This run uses the ASAP7 PDK with modified .lib files. The gates' delay, capacitance and power values were changed, so the results differ from those of the original ASAP7. The other PDK files (.lef, .gds, wire RC) are unchanged.

$ cat src/rtl/fifo_nibble_packer.sv
// fifo_nibble_packer: drains a nibble FIFO and packs nibble pairs into bytes on a valid/ready output
module fifo_nibble_packer #(
  parameter int CNT_W = 8
) (
  input  logic             clk,
  input  logic             rst,
  input  logic             fifo_empty,
  input  logic [3:0]       fifo_data,
  output logic             fifo_rd,
  input  logic             flush,
  output logic [7:0]       out_data,
  output logic             out_valid,
  input  logic             out_ready,
  output logic             partial,
  output logic [CNT_W-1:0] byte_cnt
);
  typedef enum logic [2:0] {S_LO, S_LO_W, S_HI, S_HI_W, S_OUT} state_t;
  state_t     state;
  logic [3:0] lo;
  always_comb begin
    fifo_rd = rst && !flush && !fifo_empty &&
              (state == S_LO || state == S_HI || state == S_LO_W || (state == S_OUT && out_ready));
    partial = state == S_HI || state == S_HI_W;
  end
  always_ff @(posedge clk) begin
    if (!rst) begin
      state     <= S_LO;
      lo        <= '0;
      out_data  <= '0;
      out_valid <= 1'b0;
      byte_cnt  <= '0;
    end else if (flush) begin
      state     <= S_LO;
      lo        <= '0;
      out_valid <= 1'b0;
    end else begin
      case (state)
        S_LO:   state <= fifo_rd ? S_LO_W : S_LO;
        S_LO_W: begin
          lo    <= fifo_data;
          state <= fifo_rd ? S_HI_W : S_HI;
        end
        S_HI:   state <= fifo_rd ? S_HI_W : S_HI;
        S_HI_W: begin
          out_data  <= {fifo_data, lo};
          out_valid <= 1'b1;
          state     <= S_OUT;
        end
        S_OUT: if (out_ready) begin
          out_valid <= 1'b0;
          byte_cnt  <= byte_cnt + CNT_W'(1);
          state     <= fifo_rd ? S_LO_W : S_LO;
        end
        default: state <= S_LO;
      endcase
    end
  end
endmodule

$ cat config.mk
export PLATFORM = asap7
export DESIGN_NAME = fifo_nibble_packer
export DESIGN_NICKNAME = d
export VERILOG_FILES = /design/src/rtl/fifo_nibble_packer.sv
export SDC_FILE = /design/constraint.sdc
export NUM_CORES = 1
export LEC_CHECK = 0
export BUFFER_PORTS_ARGS = -buffer_cell BUFx2_ASAP7_75t_R
export CELL_PAD_IN_SITES_DETAIL_PLACEMENT = 1
export CELL_PAD_IN_SITES_GLOBAL_PLACEMENT = 1
export CORE_MARGIN = 1.5
export CORE_UTILIZATION = 38
export CORNER = TC
export CTS_CLUSTER_DIAMETER = 20
export CTS_CLUSTER_SIZE = 40
export DETAILED_ROUTE_END_ITERATION = 10
export GPL_ROUTABILITY_DRIVEN = 0
export MAX_ROUTING_LAYER = M5
export PLACE_DENSITY_LB_ADDON = 0.1
export SYNTH_ARGS = -nofsm -noshare
export SYNTH_HDL_FRONTEND = slang
export SYNTH_SLANG_ARGS = --single-unit
export TC_NLDM_LIB_FILES = /design/modified/asap7sc7p5t_AO_RVT_TT_nldm_211120.lib /design/modified/asap7sc7p5t_INVBUF_RVT_TT_nldm_220122.lib /design/modified/asap7sc7p5t_OA_RVT_TT_nldm_211120.lib /design/modified/asap7sc7p5t_SIMPLE_RVT_TT_nldm_211120.lib /design/modified/asap7sc7p5t_SEQ_RVT_TT_nldm_220123.lib
$ cat constraint.sdc
# times in ps, capacitances in fF
create_clock -name clk -period 164 [get_ports clk]
set_clock_uncertainty 15 [all_clocks]
set_input_delay 16.4 -clock clk [delete_from_list [all_inputs] [get_ports clk]]
set_output_delay 16.4 -clock clk [all_outputs]
set_load 3 [all_outputs]
$ cat asap7_excerpts/config.mk
# Some lines of asap7/config.mk
# The design's config.mk overrides what is set with ?=.
export DONT_USE_CELLS          = *x1p*_ASAP7* *xp*_ASAP7*
export DONT_USE_CELLS          += SDF* ICG*
export MIN_ROUTING_LAYER       ?= M2
export MIN_CLK_ROUTING_LAYER   ?= M4
export MAX_ROUTING_LAYER       ?= M7
$ cat asap7_excerpts/tech.lef
# Some lines of asap7/lef/asap7_tech_1x_201209.lef
LAYER M1
  TYPE ROUTING ;
  DIRECTION VERTICAL ;
  PITCH 0.036 ;
  WIDTH 0.018 ;
END M1
LAYER M2
  TYPE ROUTING ;
  DIRECTION HORIZONTAL ;
  WIDTH 0.018 ;
  PITCH 0.045 0.036 ;
END M2
LAYER M3
  TYPE ROUTING ;
  DIRECTION VERTICAL ;
  PITCH 0.036 ;
  WIDTH 0.018 ;
END M3
LAYER M4
  TYPE ROUTING ;
  DIRECTION HORIZONTAL ;
  PITCH 0.048 ;
  WIDTH 0.024 ;
END M4
LAYER M5
  TYPE ROUTING ;
  DIRECTION VERTICAL ;
  PITCH 0.048 ;
  WIDTH 0.024 ;
END M5
LAYER M6
  TYPE ROUTING ;
  DIRECTION HORIZONTAL ;
  PITCH 0.064 ;
  WIDTH 0.032 ;
END M6
LAYER M7
  TYPE ROUTING ;
  DIRECTION VERTICAL ;
  PITCH 0.064 ;
  WIDTH 0.032 ;
  TYPE ROUTING ;
  DIRECTION VERTICAL ;
END M7
# Some lines of asap7/lef/asap7sc7p5t_28_R_1x_220121a.lef
SITE asap7sc7p5t
  CLASS CORE ;
  SIZE 0.054 BY 0.270 ;
END asap7sc7p5t
$ cat asap7_excerpts/setRC.tcl
# Some lines of asap7/setRC.tcl
# kohm/um and fF/um, for estimates until the routed wires are extracted.
set_layer_rc -layer M2 -resistance 4.62311E-02 -capacitance 1.84542E-01
set_layer_rc -layer M3 -resistance 3.63251E-02 -capacitance 1.53955E-01
set_layer_rc -layer M4 -resistance 2.03083E-02 -capacitance 1.89434E-01
set_layer_rc -layer M5 -resistance 1.93005E-02 -capacitance 1.71593E-01
set_layer_rc -layer M6 -resistance 1.18619E-02 -capacitance 1.76146E-01
set_layer_rc -layer M7 -resistance 1.25311E-02 -capacitance 1.47030E-01
set_wire_rc -signal -resistance 3.23151E-02 -capacitance 1.73323E-01
set_wire_rc -clock -resistance 5.13971E-02 -capacitance 1.44549E-01
$ cat asap7_excerpts/modified/cells.lib
/* modified .lib (not the original values) */
/* Excerpt of the modified library that the flow read. It holds, for a selection of cell families,
   the type with the most instances after synthesis (run 1). Some cells of the worst setup path
   after layout (run 1) are included. Delay tables are given for some arcs of that path, cut to the
   rows and columns near its slews and loads. Of an arc's conditions, only those that set its delay
   on the path are kept. The other tables are samples, cut to their first index points. All files
   have the units and conditions of the first. Everything else is left out. */
/* /design/modified/asap7sc7p5t_AO_RVT_TT_nldm_211120.lib (modified) */
library (asap7sc7p5t_AO_RVT_TT_nldm_211120) {
  delay_model : table_lookup;
  capacitive_load_unit (1,ff);
  leakage_power_unit : "1pW";
  time_unit : "1ps";
  voltage_unit : "1V";
  input_threshold_pct_fall : 50;
  input_threshold_pct_rise : 50;
  nom_voltage : 0.7;
  output_threshold_pct_fall : 50;
  output_threshold_pct_rise : 50;
  slew_lower_threshold_pct_fall : 10;
  slew_lower_threshold_pct_rise : 10;
  slew_upper_threshold_pct_fall : 90;
  slew_upper_threshold_pct_rise : 90;
  lu_table_template (delay_template_7x7_x1) {
    variable_1 : input_net_transition;
    variable_2 : total_output_net_capacitance;
  }
  cell (AO21x1_ASAP7_75t_R) {
    area : 0.08748;
    leakage_power () {
      value : 41.2532;
    }
    pin (Y) {
      direction : output;
      function : "(A1 * A2) + (B)";
      timing () {
        related_pin : "A1";
        timing_sense : positive_unate;
        timing_type : combinational;
        cell_rise (delay_template_7x7_x1) {
          index_1 ("5, 10, 20");
          index_2 ("0.72, 1.44, 2.88");
          values ( \
            "13.4628, 16.1052, 20.9067", \
            "14.3574, 16.9985, 21.7956", \
            "16.0006, 18.6445, 23.4514" \
          );
        }
      }
    }
    pin (A1) {
      direction : input;
      capacitance : 0.500422;
      rise_capacitance : 0.500422;
      fall_capacitance : 0.492731;
    }
    pin (A2) {
      direction : input;
      capacitance : 0.513018;
      rise_capacitance : 0.513018;
      fall_capacitance : 0.512649;
    }
    pin (B) {
      direction : input;
      capacitance : 0.513663;
      rise_capacitance : 0.508059;
      fall_capacitance : 0.513663;
    }
  }
  cell (AO22x2_ASAP7_75t_R) {
    area : 0.1458;
    pin (Y) {
      direction : output;
      function : "(A1 * A2) + (B1 * B2)";
      timing () {
        related_pin : "B2";
        timing_sense : positive_unate;
        timing_type : combinational;
        when : "(!A1 * A2 * B1)";
        cell_rise (delay_template_7x7_x1) {
          index_1 ("5, 10");
          index_2 ("1.44, 2.88, 5.76");
          values ( \
            "17.0656, 20.1049, 25.2998", \
            "18.3014, 21.3831, 26.5661" \
          );
        }
      }
    }
    pin (A1) {
      direction : input;
      capacitance : 0.459175;
      rise_capacitance : 0.459175;
      fall_capacitance : 0.458233;
    }
    pin (A2) {
      direction : input;
      capacitance : 0.50281;
      rise_capacitance : 0.496904;
      fall_capacitance : 0.50281;
    }
    pin (B1) {
      direction : input;
      capacitance : 0.491498;
      rise_capacitance : 0.491498;
      fall_capacitance : 0.48397;
    }
    pin (B2) {
      direction : input;
      capacitance : 0.526402;
      rise_capacitance : 0.526375;
      fall_capacitance : 0.526402;
    }
  }
}
/* /design/modified/asap7sc7p5t_INVBUF_RVT_TT_nldm_220122.lib (modified) */
library (asap7sc7p5t_INVBUF_RVT_TT_nldm_211120) {
  lu_table_template (delay_template_7x7_x1) {
    variable_1 : input_net_transition;
    variable_2 : total_output_net_capacitance;
  }
  power_lut_template (power_template_7x7_x1) {
    variable_1 : input_transition_time;
    variable_2 : total_output_net_capacitance;
  }
  cell (BUFx2_ASAP7_75t_R) {
    area : 0.0729;
    leakage_power () {
      value : 66.8487;
    }
    pin (Y) {
      direction : output;
      function : "A";
    }
    pin (A) {
      direction : input;
      capacitance : 0.443452;
      rise_capacitance : 0.443452;
      fall_capacitance : 0.443411;
    }
  }
  cell (BUFx3_ASAP7_75t_R) {
    area : 0.08748;
    pin (Y) {
      direction : output;
      function : "A";
      timing () {
        related_pin : "A";
        timing_sense : positive_unate;
        timing_type : combinational;
        cell_rise (delay_template_7x7_x1) {
          index_1 ("10, 20");
          index_2 ("2.88, 5.76");
          values ( \
            "12.677, 15.4192", \
            "14.8009, 17.5247" \
          );
        }
      }
    }
    pin (A) {
      direction : input;
      capacitance : 0.52256;
      rise_capacitance : 0.52256;
      fall_capacitance : 0.52254;
    }
  }
  cell (BUFx6f_ASAP7_75t_R) {
    area : 0.1458;
    pin (Y) {
      direction : output;
      function : "A";
      timing () {
        related_pin : "A";
        timing_sense : positive_unate;
        timing_type : combinational;
        cell_rise (delay_template_7x7_x1) {
          index_1 ("5, 10, 20");
          index_2 ("2.88, 5.76");
          values ( \
            "9.54779, 11.1218", \
            "10.6729, 12.2437", \
            "12.8216, 14.3859" \
          );
        }
      }
    }
    pin (A) {
      direction : input;
      capacitance : 0.998382;
      rise_capacitance : 0.997403;
      fall_capacitance : 0.998382;
    }
  }
  cell (INVx1_ASAP7_75t_R) {
    area : 0.04374;
    leakage_power () {
      value : 31.2069;
    }
    pin (Y) {
      direction : output;
      function : "!A";
      timing () {
        related_pin : "A";
        timing_sense : negative_unate;
        timing_type : combinational;
        cell_rise (delay_template_7x7_x1) {
          index_1 ("5, 10");
          index_2 ("0.72, 1.44");
          values ( \
            "6.00922, 8.56189", \
            "7.56844, 10.1058" \
          );
        }
      }
      internal_power () {
        related_pin : "A";
        rise_power (power_template_7x7_x1) {
          index_1 ("5, 10");
          index_2 ("0.72, 1.44");
          values ( \
            "0.193306, 0.198364", \
            "0.184817, 0.189588" \
          );
        }
      }
    }
    pin (A) {
      direction : input;
      capacitance : 0.502142;
      rise_capacitance : 0.502142;
      fall_capacitance : 0.501914;
    }
  }
}
/* /design/modified/asap7sc7p5t_OA_RVT_TT_nldm_211120.lib (modified) */
library (asap7sc7p5t_OA_RVT_TT_nldm_211120) {
  lu_table_template (delay_template_7x7_x1) {
    variable_1 : input_net_transition;
    variable_2 : total_output_net_capacitance;
  }
  power_lut_template (power_template_7x7_x1) {
    variable_1 : input_transition_time;
    variable_2 : total_output_net_capacitance;
  }
  cell (OA211x2_ASAP7_75t_R) {
    area : 0.11664;
    leakage_power () {
      value : 74.4696;
    }
    pin (Y) {
      direction : output;
      function : "(A1 * B * C) + (A2 * B * C)";
      timing () {
        related_pin : "A1";
        timing_sense : positive_unate;
        timing_type : combinational;
        cell_rise (delay_template_7x7_x1) {
          index_1 ("5, 10, 20");
          index_2 ("1.44, 2.88, 5.76");
          values ( \
            "25.0072, 28.987, 35.6316", \
            "26.3466, 30.3314, 36.9682", \
            "29.2887, 33.2591, 39.8763" \
          );
        }
      }
      internal_power () {
        related_pin : "C";
        when : "(!A1 * A2 * B)";
        rise_power (power_template_7x7_x1) {
          index_1 ("5, 10");
          index_2 ("1.44, 2.88");
          values ( \
            "0.270027, 0.278897", \
            "0.267199, 0.276269" \
          );
        }
      }
    }
    pin (A1) {
      direction : input;
      capacitance : 0.385593;
      rise_capacitance : 0.381667;
      fall_capacitance : 0.385593;
    }
    pin (A2) {
      direction : input;
      capacitance : 0.408357;
      rise_capacitance : 0.408154;
      fall_capacitance : 0.408357;
    }
    pin (B) {
      direction : input;
      capacitance : 0.311111;
      rise_capacitance : 0.311111;
      fall_capacitance : 0.306164;
    }
    pin (C) {
      direction : input;
      capacitance : 0.319519;
      rise_capacitance : 0.319519;
      fall_capacitance : 0.312726;
    }
  }
}
/* /design/modified/asap7sc7p5t_SIMPLE_RVT_TT_nldm_211120.lib (modified) */
library (asap7sc7p5t_SIMPLE_RVT_TT_nldm_211120) {
  lu_table_template (delay_template_7x7_x1) {
    variable_1 : input_net_transition;
    variable_2 : total_output_net_capacitance;
  }
  cell (AND3x1_ASAP7_75t_R) {
    area : 0.08748;
    leakage_power () {
      value : 51.3876;
    }
    pin (Y) {
      direction : output;
      function : "(A * B * C)";
      timing () {
        related_pin : "A";
        timing_sense : positive_unate;
        timing_type : combinational;
        cell_rise (delay_template_7x7_x1) {
          index_1 ("5, 10");
          index_2 ("0.72, 1.44, 2.88");
          values ( \
            "17.5226, 20.5485, 25.7234", \
            "18.5592, 21.623, 26.7384" \
          );
        }
      }
    }
    pin (A) {
      direction : input;
      capacitance : 0.507189;
      rise_capacitance : 0.506628;
      fall_capacitance : 0.507189;
    }
    pin (B) {
      direction : input;
      capacitance : 0.475593;
      rise_capacitance : 0.475593;
      fall_capacitance : 0.465347;
    }
    pin (C) {
      direction : input;
      capacitance : 0.474969;
      rise_capacitance : 0.474969;
      fall_capacitance : 0.463778;
    }
  }
  cell (NAND2x1_ASAP7_75t_R) {
    area : 0.08748;
    leakage_power () {
      value : 47.4425;
    }
    pin (Y) {
      direction : output;
      function : "(!A) + (!B)";
      timing () {
        related_pin : "A";
        timing_sense : negative_unate;
        timing_type : combinational;
        cell_rise (delay_template_7x7_x1) {
          index_1 ("5, 10, 20");
          index_2 ("0.72, 1.44, 2.88");
          values ( \
            "7.36774, 9.47232, 13.5772", \
            "8.58567, 10.7593, 14.8505", \
            "11.183, 13.3157, 17.4576" \
          );
        }
      }
    }
    pin (A) {
      direction : input;
      capacitance : 0.653521;
      rise_capacitance : 0.653521;
      fall_capacitance : 0.629621;
    }
    pin (B) {
      direction : input;
      capacitance : 0.653618;
      rise_capacitance : 0.652636;
      fall_capacitance : 0.653618;
    }
  }
  cell (NOR2x1_ASAP7_75t_R) {
    area : 0.08748;
    leakage_power () {
      value : 41.0314;
    }
    pin (Y) {
      direction : output;
      function : "(!A * !B)";
      timing () {
        related_pin : "A";
        timing_sense : negative_unate;
        timing_type : combinational;
        cell_rise (delay_template_7x7_x1) {
          index_1 ("5, 10, 20");
          index_2 ("0.72, 1.44");
          values ( \
            "5.03291, 6.55435", \
            "5.84828, 7.38173", \
            "7.14286, 8.8492" \
          );
        }
      }
    }
    pin (A) {
      direction : input;
      capacitance : 0.801088;
      rise_capacitance : 0.770994;
      fall_capacitance : 0.801088;
    }
    pin (B) {
      direction : input;
      capacitance : 0.813744;
      rise_capacitance : 0.813744;
      fall_capacitance : 0.811768;
    }
  }
  cell (OR4x1_ASAP7_75t_R) {
    area : 0.10206;
    leakage_power () {
      value : 41.7486;
    }
    pin (Y) {
      direction : output;
      function : "(A) + (B) + (C) + (D)";
      timing () {
        related_pin : "A";
        timing_sense : positive_unate;
        timing_type : combinational;
        cell_rise (delay_template_7x7_x1) {
          index_1 ("5, 10");
          index_2 ("0.72, 1.44, 2.88");
          values ( \
            "9.58251, 11.7592, 15.8935", \
            "10.7859, 12.9522, 17.0904" \
          );
        }
      }
    }
    pin (A) {
      direction : input;
      capacitance : 0.566366;
      rise_capacitance : 0.566366;
      fall_capacitance : 0.562873;
    }
    pin (B) {
      direction : input;
      capacitance : 0.524262;
      rise_capacitance : 0.51402;
      fall_capacitance : 0.524262;
    }
    pin (C) {
      direction : input;
      capacitance : 0.520388;
      rise_capacitance : 0.510178;
      fall_capacitance : 0.520388;
    }
    pin (D) {
      direction : input;
      capacitance : 0.53887;
      rise_capacitance : 0.527052;
      fall_capacitance : 0.53887;
    }
  }
  cell (XNOR2x2_ASAP7_75t_R) {
    area : 0.16038;
    leakage_power () {
      value : 99.3455;
    }
    pin (Y) {
      direction : output;
      function : "(A * B) + (!A * !B)";
      timing () {
        related_pin : "A";
        timing_sense : positive_unate;
        timing_type : combinational;
        when : "B";
        cell_rise (delay_template_7x7_x1) {
          index_1 ("5, 10");
          index_2 ("1.44, 2.88, 5.76");
          values ( \
            "19.6628, 22.9812, 28.6799", \
            "20.6995, 24.0175, 29.7173" \
          );
        }
      }
    }
    pin (A) {
      direction : input;
      capacitance : 0.826757;
      rise_capacitance : 0.823134;
      fall_capacitance : 0.826757;
    }
    pin (B) {
      direction : input;
      capacitance : 0.799296;
      rise_capacitance : 0.799296;
      fall_capacitance : 0.710404;
    }
  }
}
/* /design/modified/asap7sc7p5t_SEQ_RVT_TT_nldm_220123.lib (modified) */
library (asap7sc7p5t_SEQ_RVT_TT_nldm_220123) {
  lu_table_template (delay_template_7x7) {
    variable_1 : input_net_transition;
    variable_2 : total_output_net_capacitance;
  }
  power_lut_template (passive_power_template_7x1) {
    variable_1 : input_transition_time;
  }
  cell (DFFHQNx1_ASAP7_75t_R) {
    area : 0.2916;
    leakage_power () {
      value : 114.868;
    }
    pin (QN) {
      direction : output;
      function : "IQN";
      timing () {
        related_pin : "CLK";
        timing_sense : non_unate;
        timing_type : rising_edge;
        cell_rise (delay_template_7x7) {
          index_1 ("10, 20, 40");
          index_2 ("1.44, 2.88");
          values ( \
            "28.8844, 33.171", \
            "30.6447, 34.9308", \
            "33.5623, 37.8515" \
          );
        }
      }
    }
    pin (CLK) {
      direction : input;
      capacitance : 0.370294;
      rise_capacitance : 0.370084;
      fall_capacitance : 0.370294;
      internal_power () {
        when : "(!D * !QN)";
        fall_power (passive_power_template_7x1) {
          index_1 ("5, 10");
          values ( \
            "0.77468, 0.770047" \
          );
        }
      }
    }
    pin (D) {
      direction : input;
      capacitance : 0.435881;
      rise_capacitance : 0.435881;
      fall_capacitance : 0.433451;
    }
    ff (IQN,IQNN) {
      clocked_on : "CLK";
      next_state : "!D";
    }
  }
}
# results with the modified .lib
======== Use of the excerpt's cells after synthesis (run 1) ========
instances and area
  library cell                   number  total area (um^2)
  INVx1                          27      1.181
  DFFHQNx1                       24      6.998
  OA211x2                        15      1.750
  NAND2x1                        13      1.137
  BUFx2                          10      0.729
  AND3x1                         9       0.787
  BUFx3                          6       0.525
  BUFx6f                         3       0.437
  OR4x1                          3       0.306
  AO21x1                         3       0.262
  NOR2x1                         3       0.262
  XNOR2x2                        1       0.160
  types not in the excerpt (15)  25      2.741
  all cells                      142     17.277

======== Cell delays on the worst setup path of the routed design (run 1) ========
With extracted wires. A load is pins plus wire; the timer also models wire resistance, so a delay can differ from the table's value at that load.
launch
  path type ............................... flip-flop to output port
  launch clock arrival .................... 30.1 ps
arc by arc
  library cell  arc        edge in and out  wire delay to the input (ps)  input transition (ps)  fanout  load capacitance (fF)  arc delay (ps)
  DFFHQNx1      CLK -> QN  rise -> rise     0.0                           24.2                   2       1.69                   32.0
  BUFx6f        A -> Y     rise -> rise     0.1                           14.6                   2       1.40                   10.8
  AO21x1        A1 -> Y    rise -> rise     0.1                           4.3                    1       0.85                   13.8
  AO22x2        B2 -> Y    rise -> rise     0.1                           9.6                    2       1.32                   17.9
  AND3x1        A -> Y     rise -> rise     0.2                           9.6                    1       0.78                   18.7
  BUFx3         A -> Y     rise -> rise     0.1                           10.6                   1       3.22                   13.0
at the end point
  data arrival time ....................... 137.2 ps
  data required time ...................... 132.6 ps
  slack ................................... -4.6 ps

# results with the modified .lib
==> results of run 1 <==
[cells in the final DEF (no fill, tap or decap), types with 2 or more instances in the layout]
master,n
OR3x1,2
AND3x1,9
BUFx2,31
OA211x2,15
OR4x1,3
OA21x2,2
INVx1,27
AND2x2,5
AO21x1,3
BUFx6f,2
OAI21x1,2
DFFHQNx1,24
OR5x1,2
BUFx3,15
NAND2x1,13
NOR2x1,3
OR2x2,2
[critical path: cells and delay by family, from the launching register on]
| family | cells | cell delay, ps |
|---|---|---|
| AO/OA/AOI/OAI | 2 | 32 |
| AND/OR/NAND/NOR | 1 | 19 |
| flip-flops | 1 | 32 |
| buffers and inverters | 2 | 24 |
[worst min-delay path by stage]
| stage | depth (start not counted) | slack (ps) | from | endpoint |
|---|---|---|---|---|
| final | 2 | 3 | fifo_data[0] | out_data[4] |
| after global routing | 2 | 0.7 | fifo_data[2] | lo[2] |
| after CTS | 2 | 2 | fifo_data[3] | lo[3] |
| after detailed placement | 3 | 21 | fifo_empty | state[0] |
| after global placement | 3 | 20 | fifo_empty | state[0] |
| after floorplan | 2 | 9 | fifo_empty | state[0] |
[what timing repair did]
item,in CTS,in global routing
pin swaps,2,3
hold endpoints to repair,1,0
hold buffers,2,0
resized for setup,3,1
setup buffers,6,2
endpoints found under the setup margin,1,11
[cell families after synthesis]
group,after synthesis
AO/OA/AOI/OAI,25
XOR/XNOR,2
buffers and inverters,47
flip-flops,24
AND/OR/NAND/NOR,44
[per-stage QoR]
step,instances,cell area (sq um),total power (uW),setup slack [ps]
2_1_floorplan,142,17.3,259,4.26
5_1_grt,220,21.1,351,-7.71
4_1_cts,218,20.8,347,-1.88
3_3_place_gp,206,19.7,265,9.11
6_report,220,21.1,345,-4.56
3_5_place_dp,206,19.7,265,6.84
[state kept, by name (all words and copies together), names as in the netlist]
register / cells
byte_cnt: 8
lo: 4
out_data: 8
out_valid: 1
state: 3
[where the power goes]
group	total [uW]	switching, uW	internal [uW]
Combinational	22.8	9.51	13.3
Clock	86.0	43.8	42.2
Sequential	236	0.870	235
Total	345	54.2	290
[final cells by class]
class	count	share of cell area, %
multi-input combinational	71	35.0
sequential	24	33.2
timing repair buffer	45	17.3
tap	48	6.65
inverter	28	5.96
clock buffer	4	1.87
[routing by layer]
metal  vias to the layer above  part of all wire (%)
M4                          18                   6.3
M2                         657                    41
M7                           -                     0
M5                           0                   5.2
M6                           0                     0
M3                          55                    47
M1                         511                     -
[Yosys cell counts, drive strengths merged, types with 2 or more instances]
master	number	share of area, %
NAND2	14	7.4
OA21	2	1.2
OR3	3	1.5
OAI21	2	1.4
OR5	2	1.4
AND2	5	2.5
AND3	9	4.6
BUF	19	9.8
OA211	15	10
OR2	2	1.0
NOR2	3	1.5
DFFHQN	24	41
OR4	4	2.4
AO21	4	2.1
INV	28	7.3
==> impl_metrics.toml, run 1 <==
[cells_and_area]
fin_util_pct = 48.5
nFillCells = 313
seq_area_sq_um = 7.00
multi_input_area_sq_um = 7.36
layout.nets = 182
diodes = 0
drive_above_1_share_pct = 48.3
syn2layout_area_growth_pct = 21.9

[detailed_routing]
vias = 1241
firstDrtPassIters = 2
ant_nets = 0
routed_wl_um = 348
via_per_inst = 5.64
wl_m2_um = 142
drtIter0Drc = 13
drt-wirelength-per-cell_um = 1.58
drc_errors = 0
wl_m3_um = 164
wl_m4_um = 22

[timing]
max_freq_mhz = 5930
slew_headroom_pct = 90.9
fin_ws_ps = -4.56
whs_ps = 2.78
setup_tns_ps = -4.56
worst_slew_pin_slew_ps = 29.0
grt_setup_unrepaired = "true"
hold_viol_final = 0
fin_crit_ps = 169
setup_viol = 1
maxSlewViolCount = 0
finalCritPeriodShare_pct = 103

[setup_path]
crit_arrival_ps = 137
worstPathMaxFanout = 2
rrSetupSlack_ps = 0.9
cp.required_ps = 133
crit_chain = "BUFx6f -> AO21x1 -> AO22x2 -> AND3x1 -> BUFx3"
crit_path_end_kind = "primary output"
reg2regPathDepth = 5
crit_type = "register to primary output"
r2r-start = "state[0]"
worstSetupEndpoint = "fifo_rd"
max_stage_delay_ps = 32
reg2reg_to = "byte_cnt[6]"
worst_path_max_delay_cell = "DFFHQNx1"
critPathLaunch = "state[0]"
cp-start-kind = "register"

[clock_tree]
cts_tree = "built"
clk_pin_slew_ps = 24
clock_tree.root_cell = "BUFx2"
cts_buffer_depth = 2
htreeDepth = 1
numCtsBuffers = 3
clk_latency_ps = 30
clkSinkCount = 24

[synthesis]
synth_comb_area_leader = "simple AND/OR/NAND/NOR gates"
syn_area_per_cell_sq_um = 0.122
async_reset_ff_share_pct = 0
ys_warn_count = 1
synth_cell_type_count = 27
synth-seq-area-share_pct = 40.5
syn_area_sq_um = 17.3
ys_seq_elements = 24
synth_xor_xnor_area_share_pct = 1.86
synth.net_count = 151
synthAdderAreaFrac_pct = 0
synth_ff_type = "DFFHQNx1"
synth-compound-area-share_pct = 16.9
syn-instance-count = 142
synth-simple-area-share_pct = 23.7

[run_status]
violations = "setup timing"
status = "finished, violations left"

[global_route]
top_usage_layer = "M2"
track_usage_pct = 5.91
grt_overflow = 0
grtUsagem2_pct = 9.41
grtUsagem3_pct = 8.78
grt_pass1_wl_um = 568
grt_pass1_vias = 1267
grtUsagem4_pct = 1.89
grt_max_degree = 17

[placement]
dp_hpwl_um = 263
io_buffers = 27

[die]
io_pins = 28
fp.dieArea_sq_um = 94.9
rows = 24
chipWidth_um = 9.74
core_sq_um = 43.4
initial_core_util_pct = 39.8
die_y_um = 9.74

[min_path]
hp-class = "input port to register"

[run]
cap_violations = 0

[power]
p_leak_uw = 0.0106
ir_worst_vdd_mv = 4.80
p_per_area_nw_per_um2 = 16400
Power figures use the tool's default switching activity.
==> run 2: changes to the inputs <==
--- a/config.mk
+++ b/config.mk
@@ -5,16 +5,18 @@
 export SDC_FILE = /design/constraint.sdc
 export NUM_CORES = 1
 export LEC_CHECK = 0
+export ABC_AREA = 1
 export BUFFER_PORTS_ARGS = -buffer_cell BUFx2_ASAP7_75t_R
 export CELL_PAD_IN_SITES_DETAIL_PLACEMENT = 1
 export CELL_PAD_IN_SITES_GLOBAL_PLACEMENT = 1
+export CORE_ASPECT_RATIO = 0.8
 export CORE_MARGIN = 1.5
 export CORE_UTILIZATION = 38
 export CORNER = TC
 export CTS_CLUSTER_DIAMETER = 20
 export CTS_CLUSTER_SIZE = 40
 export DETAILED_ROUTE_END_ITERATION = 10
-export GPL_ROUTABILITY_DRIVEN = 0
+export GPL_ROUTABILITY_DRIVEN = 1
 export MAX_ROUTING_LAYER = M5
 export PLACE_DENSITY_LB_ADDON = 0.1
 export SYNTH_ARGS = -nofsm -noshare
# results with the modified .lib
==> impl_metrics.toml, run 2 <==
[run_status]
status = "complete, no violations"

[placement]
routabilityCongestion = 0.559
io_buffers = 27
dp_hpwl_um = 257

[min_path]
min_to = "state[1]"
hp-class = "input port to register"
min_from = "flush"
whs_path_depth = 4

[synthesis]
synth_cell_type_count = 22
synth.net_count = 148
synth_ff_type = "DFFHQNx1"
ys_seq_elements = 24
ys_warn_count = 1
synth_most_common_cell = "NOR2x1"
syn-instance-count = 139
async_reset_ff_share_pct = 0
syn_area_sq_um = 17.9
syn_area_per_cell_sq_um = 0.129
synth-seq-area-share_pct = 39.0
synth_top_cells_by_count = "29 x NOR2x1, 24 x DFFHQNx1, 24 x INVx1"
synthTopCellsByArea = "DFFHQNx1 39%, NOR2x1 14%, AOI21x1 5.8%"
synth_top_area_share_pct = 39.0
yosysTopAreaCell = "DFFHQNx1"

[cells_and_area]
layout.nets = 195
fin_util_pct = 49.5
syn2layout_area_growth_pct = 25.6
mostFrequentLayoutCells = "42 x BUFx2, 29 x NOR2x1, 24 x INVx1"
drive_above_1_share_pct = 39.1
mostFrequentLayoutCell = "BUFx2"
nFillCells = 324
reg_top3 = "byte_cnt (8), out_data (8), lo (4)"
diodes = 0

[timing]
slew_headroom_pct = 84.6
setup_viol = 0
maxSlewViolCount = 0
hold_viol_final = 0
worst_slew_pin_slew_ps = 49.4
max_freq_mhz = 6300
finalCritPeriodShare_pct = 96.8
setup_tns_ps = 0
fin_crit_ps = 159

[detailed_routing]
ant_nets = 0
drc_errors = 0
via_per_inst = 5.14
firstDrtPassIters = 2
routed_wl_um = 324
drt-wirelength-per-cell_um = 1.42
vias = 1172
drtIter0Drc = 7

[setup_path]
cp-start-kind = "register"
crit_path_end_kind = "primary output"
cp.required_ps = 133
worstPathMaxFanout = 4
reg2reg_to = "out_data[6]"
crit_type = "register to primary output"
crit_arrival_ps = 127
rrSetupSlack_ps = 29
reg2regPathDepth = 7
r2r-start = "state[2]"

[clock_tree]
clock_tree.root_cell = "BUFx2"
numCtsBuffers = 3
cts_buffer_depth = 2
htreeDepth = 1
clkSinkCount = 24
clk_pin_slew_ps = 21
cts_tree = "built"
clk_latency_ps = 29

[die]
chipWidth_um = 10.7
fp.dieArea_sq_um = 97.7
initial_core_util_pct = 39.4
die_y_um = 9.15
core_sq_um = 45.5
rows = 22
io_pins = 28

[power]
ir_worst_vdd_mv = 5.18
p_leak_uw = 0.00994
finalPower_uw = 325
p_per_area_nw_per_um2 = 14400

[run]
cap_violations = 0

[global_route]
track_usage_pct = 5.49
grt_pass1_wl_um = 534
grt_pass1_vias = 1239
grt_overflow = 0
grt_max_degree = 17
-- run 2: changes by cell type after synthesis, sizes merged, moves of 7 or more --
cell   previous run  this run
OAI21             2         9
NOR2              3        31
AOI21             0         9
AND3              9         1
OA211            15         0
BUF              19         3
-- run 2: where the power goes --
part           switching, uW  leakage, uW  internal [uW]
sequential              1.11      0.00266            235
clock                   41.3     0.000100           20.7
combinational           12.8      0.00718           13.4
total                   55.2      0.00994            269
-- run 2: worst max-delay path by stage --
stage / from / end / slack [ps] / cells past startpoint
global route: state[0] / fifo_rd / -0.3 / 3
CTS: state[0] / fifo_rd / 0.8 / 3
finish: state[0] / fifo_rd / 5 / 3
global placement: rst / fifo_rd / 25 / 7
detailed placement: rst / fifo_rd / 23 / 7
floorplan: state[2] / out_data[3] / 38 / 7
-- run 2: worst max-delay path, cell delays in order, from the launching register on --
cell and delay [ps]:
DFFHQNx1 35, OA21x2 28, OA21x2 24, BUFx6f 11
-- run 2: routing by layer --
metal,routed length [um],part of all wire (%),GRT usage [%]
M7,0,0,-
M6,0,0,-
M5,17,5.2,1.84
M4,15,4.6,1.97
M3,151,47,8.09
M2,139,43,8.73
-- run 2: layout make-up --
| cell class | count | area [sq um] | share of cell area (%) |
|---|---|---|---|
| Clock buffer | 3 | 0.219 | 0.970 |
| Tap cell | 44 | 1.28 | 5.69 |
| Sequential cell | 24 | 7.01 | 31.1 |
| Multi-Input combinational cell | 80 | 9.01 | 40.0 |
| Inverter | 32 | 1.53 | 6.79 |
| Timing Repair Buffer | 45 | 3.48 | 15.5 |
-- run 2: kinds of logic (layout without fill, tap and decap cells) --
logic type,count (synthesis),count (layout),share of synthesized area [%]
AND/OR/NAND/NOR,51,51,29.3
buffers and inverters,35,80,11.5
AO/OA/AOI/OAI,27,27,18.4
flip-flops,24,24,39.0
XOR/XNOR,2,2,1.79
-- run 2: stage by stage --
step	cell area, sq um	std cells	setup slack [ps]	hold slack, ps
floorplan	17.9	139	37.9	6.05
global placement	20.7	208	24.8	14.9
detailed placement	20.7	208	23.2	14.9
CTS	21.9	224	0.781	1.15
global route	22.5	228	-0.337	2.89
finish	22.5	228	5.28	4.56
-- run 2: repair_timing --
action,4_1_cts,5_1_grt
gates cloned,0,0
setup endpoints to repair,1,1
hold buffers,12,1
pin swaps,0,1
gates resized for setup,0,4
setup buffers,1,3
hold endpoints to repair,16,1
==> run 3: changes to the inputs <==
--- a/config.mk
+++ b/config.mk
@@ -19,6 +19,7 @@
 export GPL_ROUTABILITY_DRIVEN = 1
 export MAX_ROUTING_LAYER = M5
 export PLACE_DENSITY_LB_ADDON = 0.1
+export SETUP_SLACK_MARGIN = 10.0
 export SYNTH_ARGS = -nofsm -noshare
 export SYNTH_HDL_FRONTEND = slang
 export SYNTH_SLANG_ARGS = --single-unit
# results with the modified .lib
==> impl_metrics.toml, run 3 (synthesis results as in run 2) <==
[clock_tree]
clk_pin_slew_ps = 21
cts_tree = "built"
clkSinkCount = 24
clk_latency_ps = 29
clock_tree.root_cell = "BUFx2"
numCtsBuffers = 3
cts_buffer_depth = 2
htreeDepth = 1

[placement]
routabilityCongestion = 0.559
dp_hpwl_um = 257
io_buffers = 27
placed_cell_area_sq_um = 20.7

[cells_and_area]
final_area_sq_um = 22.4
diodes = 0
mostFrequentLayoutCell = "BUFx2"
mostFrequentLayoutCells = "41 x BUFx2, 29 x NOR2x1, 24 x INVx1, 24 x DFFHQNx1"
reg_top3 = "byte_cnt (8), out_data (8), lo (4)"
layout.nets = 194
syn2layout_area_growth_pct = 24.8
nFillCells = 322
drive_above_1_share_pct = 38.3
fin_util_pct = 49.2

[min_path]
whs_path_depth = 4
min_from = "fifo_empty"
min_to = "state[0]"
hp-class = "input port to register"

[detailed_routing]
wl_m4_um = 18
wl_m2_um = 139
drt-wirelength-per-cell_um = 1.42
via_per_inst = 5.18
wl_m3_um = 146
drtIter0Drc = 8
firstDrtPassIters = 2
drc_errors = 0
vias = 1175
ant_nets = 0
routed_wl_um = 322

[setup_path]
reg2reg_to = "out_data[6]"
crit_arrival_ps = 123
r2r-start = "state[2]"
cp-start-kind = "register"
cp.required_ps = 133
worstPathMaxFanout = 3
crit_path_end_kind = "primary output"
crit_type = "register to primary output"
reg2regPathDepth = 7
rrSetupSlack_ps = 23

[timing]
setup_tns_ps = 0
setup_viol = 0
maxSlewViolCount = 0
hold_viol_final = 0
worst_slew_pin_slew_ps = 50.0
grt_setup_unrepaired = "true"
slew_headroom_pct = 84.4
finalCritPeriodShare_pct = 94.4
max_freq_mhz = 6460
fin_crit_ps = 155
whs_ps = 2.21

[power]
p_clk_share_pct = 19.2
p_int_uw = 269
combPwrFrac_pct = 8.0
ir_worst_vdd_mv = 5.18
p_per_area_nw_per_um2 = 14500
finalPower_uw = 324
p_sw_uw = 55.4
p_leak_uw = 0.00978
seq_power_share_pct = 72.8
swShare_pct = 17.1

[global_route]
grt_pass1_vias = 1266
grt_overflow = 0
grt_max_degree = 17
grt_pass1_wl_um = 549
track_usage_pct = 5.61

[die]
initial_core_util_pct = 39.4
rows = 22
core_sq_um = 45.5
io_pins = 28
fp.dieArea_sq_um = 97.7
die_y_um = 9.15
chipWidth_um = 10.7

[run]
cap_violations = 0

[run_status]
status = "complete, no violations"
[run 3: changes by cell type in the layout (fill, tap and decap cells not counted)]
cell      delta
BUFx6f       -1
DFFHQNx2     -1
BUFx2        -1
DFFHQNx1     +1
BUFx3        +1
[run 3: repair_timing]
action | 4_1_cts | 5_1_grt
setup buffers | 4 | 0
setup endpoints to repair | 1 | 1
endpoints found under the hold margin | 16 | 0
pin swaps | 1 | 0
resized for setup | 3 | 0
hold buffers | 12 | 0
[run 3: cell type report]
cell class / count / area (sq um) / share of cell area (%)
timing repair buffer: 44 / 3.35 / 15.0
clock buffer: 3 / 0.219 / 0.977
tap: 44 / 1.28 / 5.73
inverter: 32 / 1.53 / 6.84
multi-input combinational: 80 / 9.01 / 40.2
sequential: 24 / 7.00 / 31.2
[run 3: layer usage]
| layer | up-vias | share of wire (%) | GRT usage, % |
|---|---|---|---|
| M5 | 0 | 5.6 | 1.84 |
| M3 | 45 | 45 | 8.27 |
| M6 | 0 | 0 | - |
| M1 | 509 | - | - |
| M4 | 18 | 5.6 | 2.05 |
| M2 | 603 | 43 | 8.92 |
| M7 | - | 0 | - |
[run 3: power by group through the flow]
stage / clock, uW / combinational, uW / sequential, uW
finish: 62.2 / 25.9 / 236
global route: 69.0 / 27.2 / 236
CTS: 64.1 / 26.1 / 236
detailed placement: 0 / 19.4 / 246
global placement: 0 / 19.3 / 246
floorplan: 0 / 14.1 / 246
[run 3: how the worst max path moves through the flow]
| stage | slack [ps] | start | endpoint |
|---|---|---|---|
| finish | 9 | state[0] | fifo_rd |
| global route | 3 | state[0] | fifo_rd |
| CTS | 9 | state[0] | fifo_rd |
| detailed placement | 23 | rst | fifo_rd |
| global placement | 25 | rst | fifo_rd |
| floorplan | 38 | state[2] | out_data[3] |
[run 3: critical path: stages, from the launching register on]
cell,delay (ps)
DFFHQNx1,34
OA21x2,26
OA21x2,23
BUFx6f,11
[run 3: metrics by stage]
step / setup WS [ps] / std cells
finish: 9.14 / 227
global route: 3.48 / 227
CTS: 8.85 / 227
detailed placement: 23.2 / 208
global placement: 24.8 / 208
floorplan: 37.9 / 139
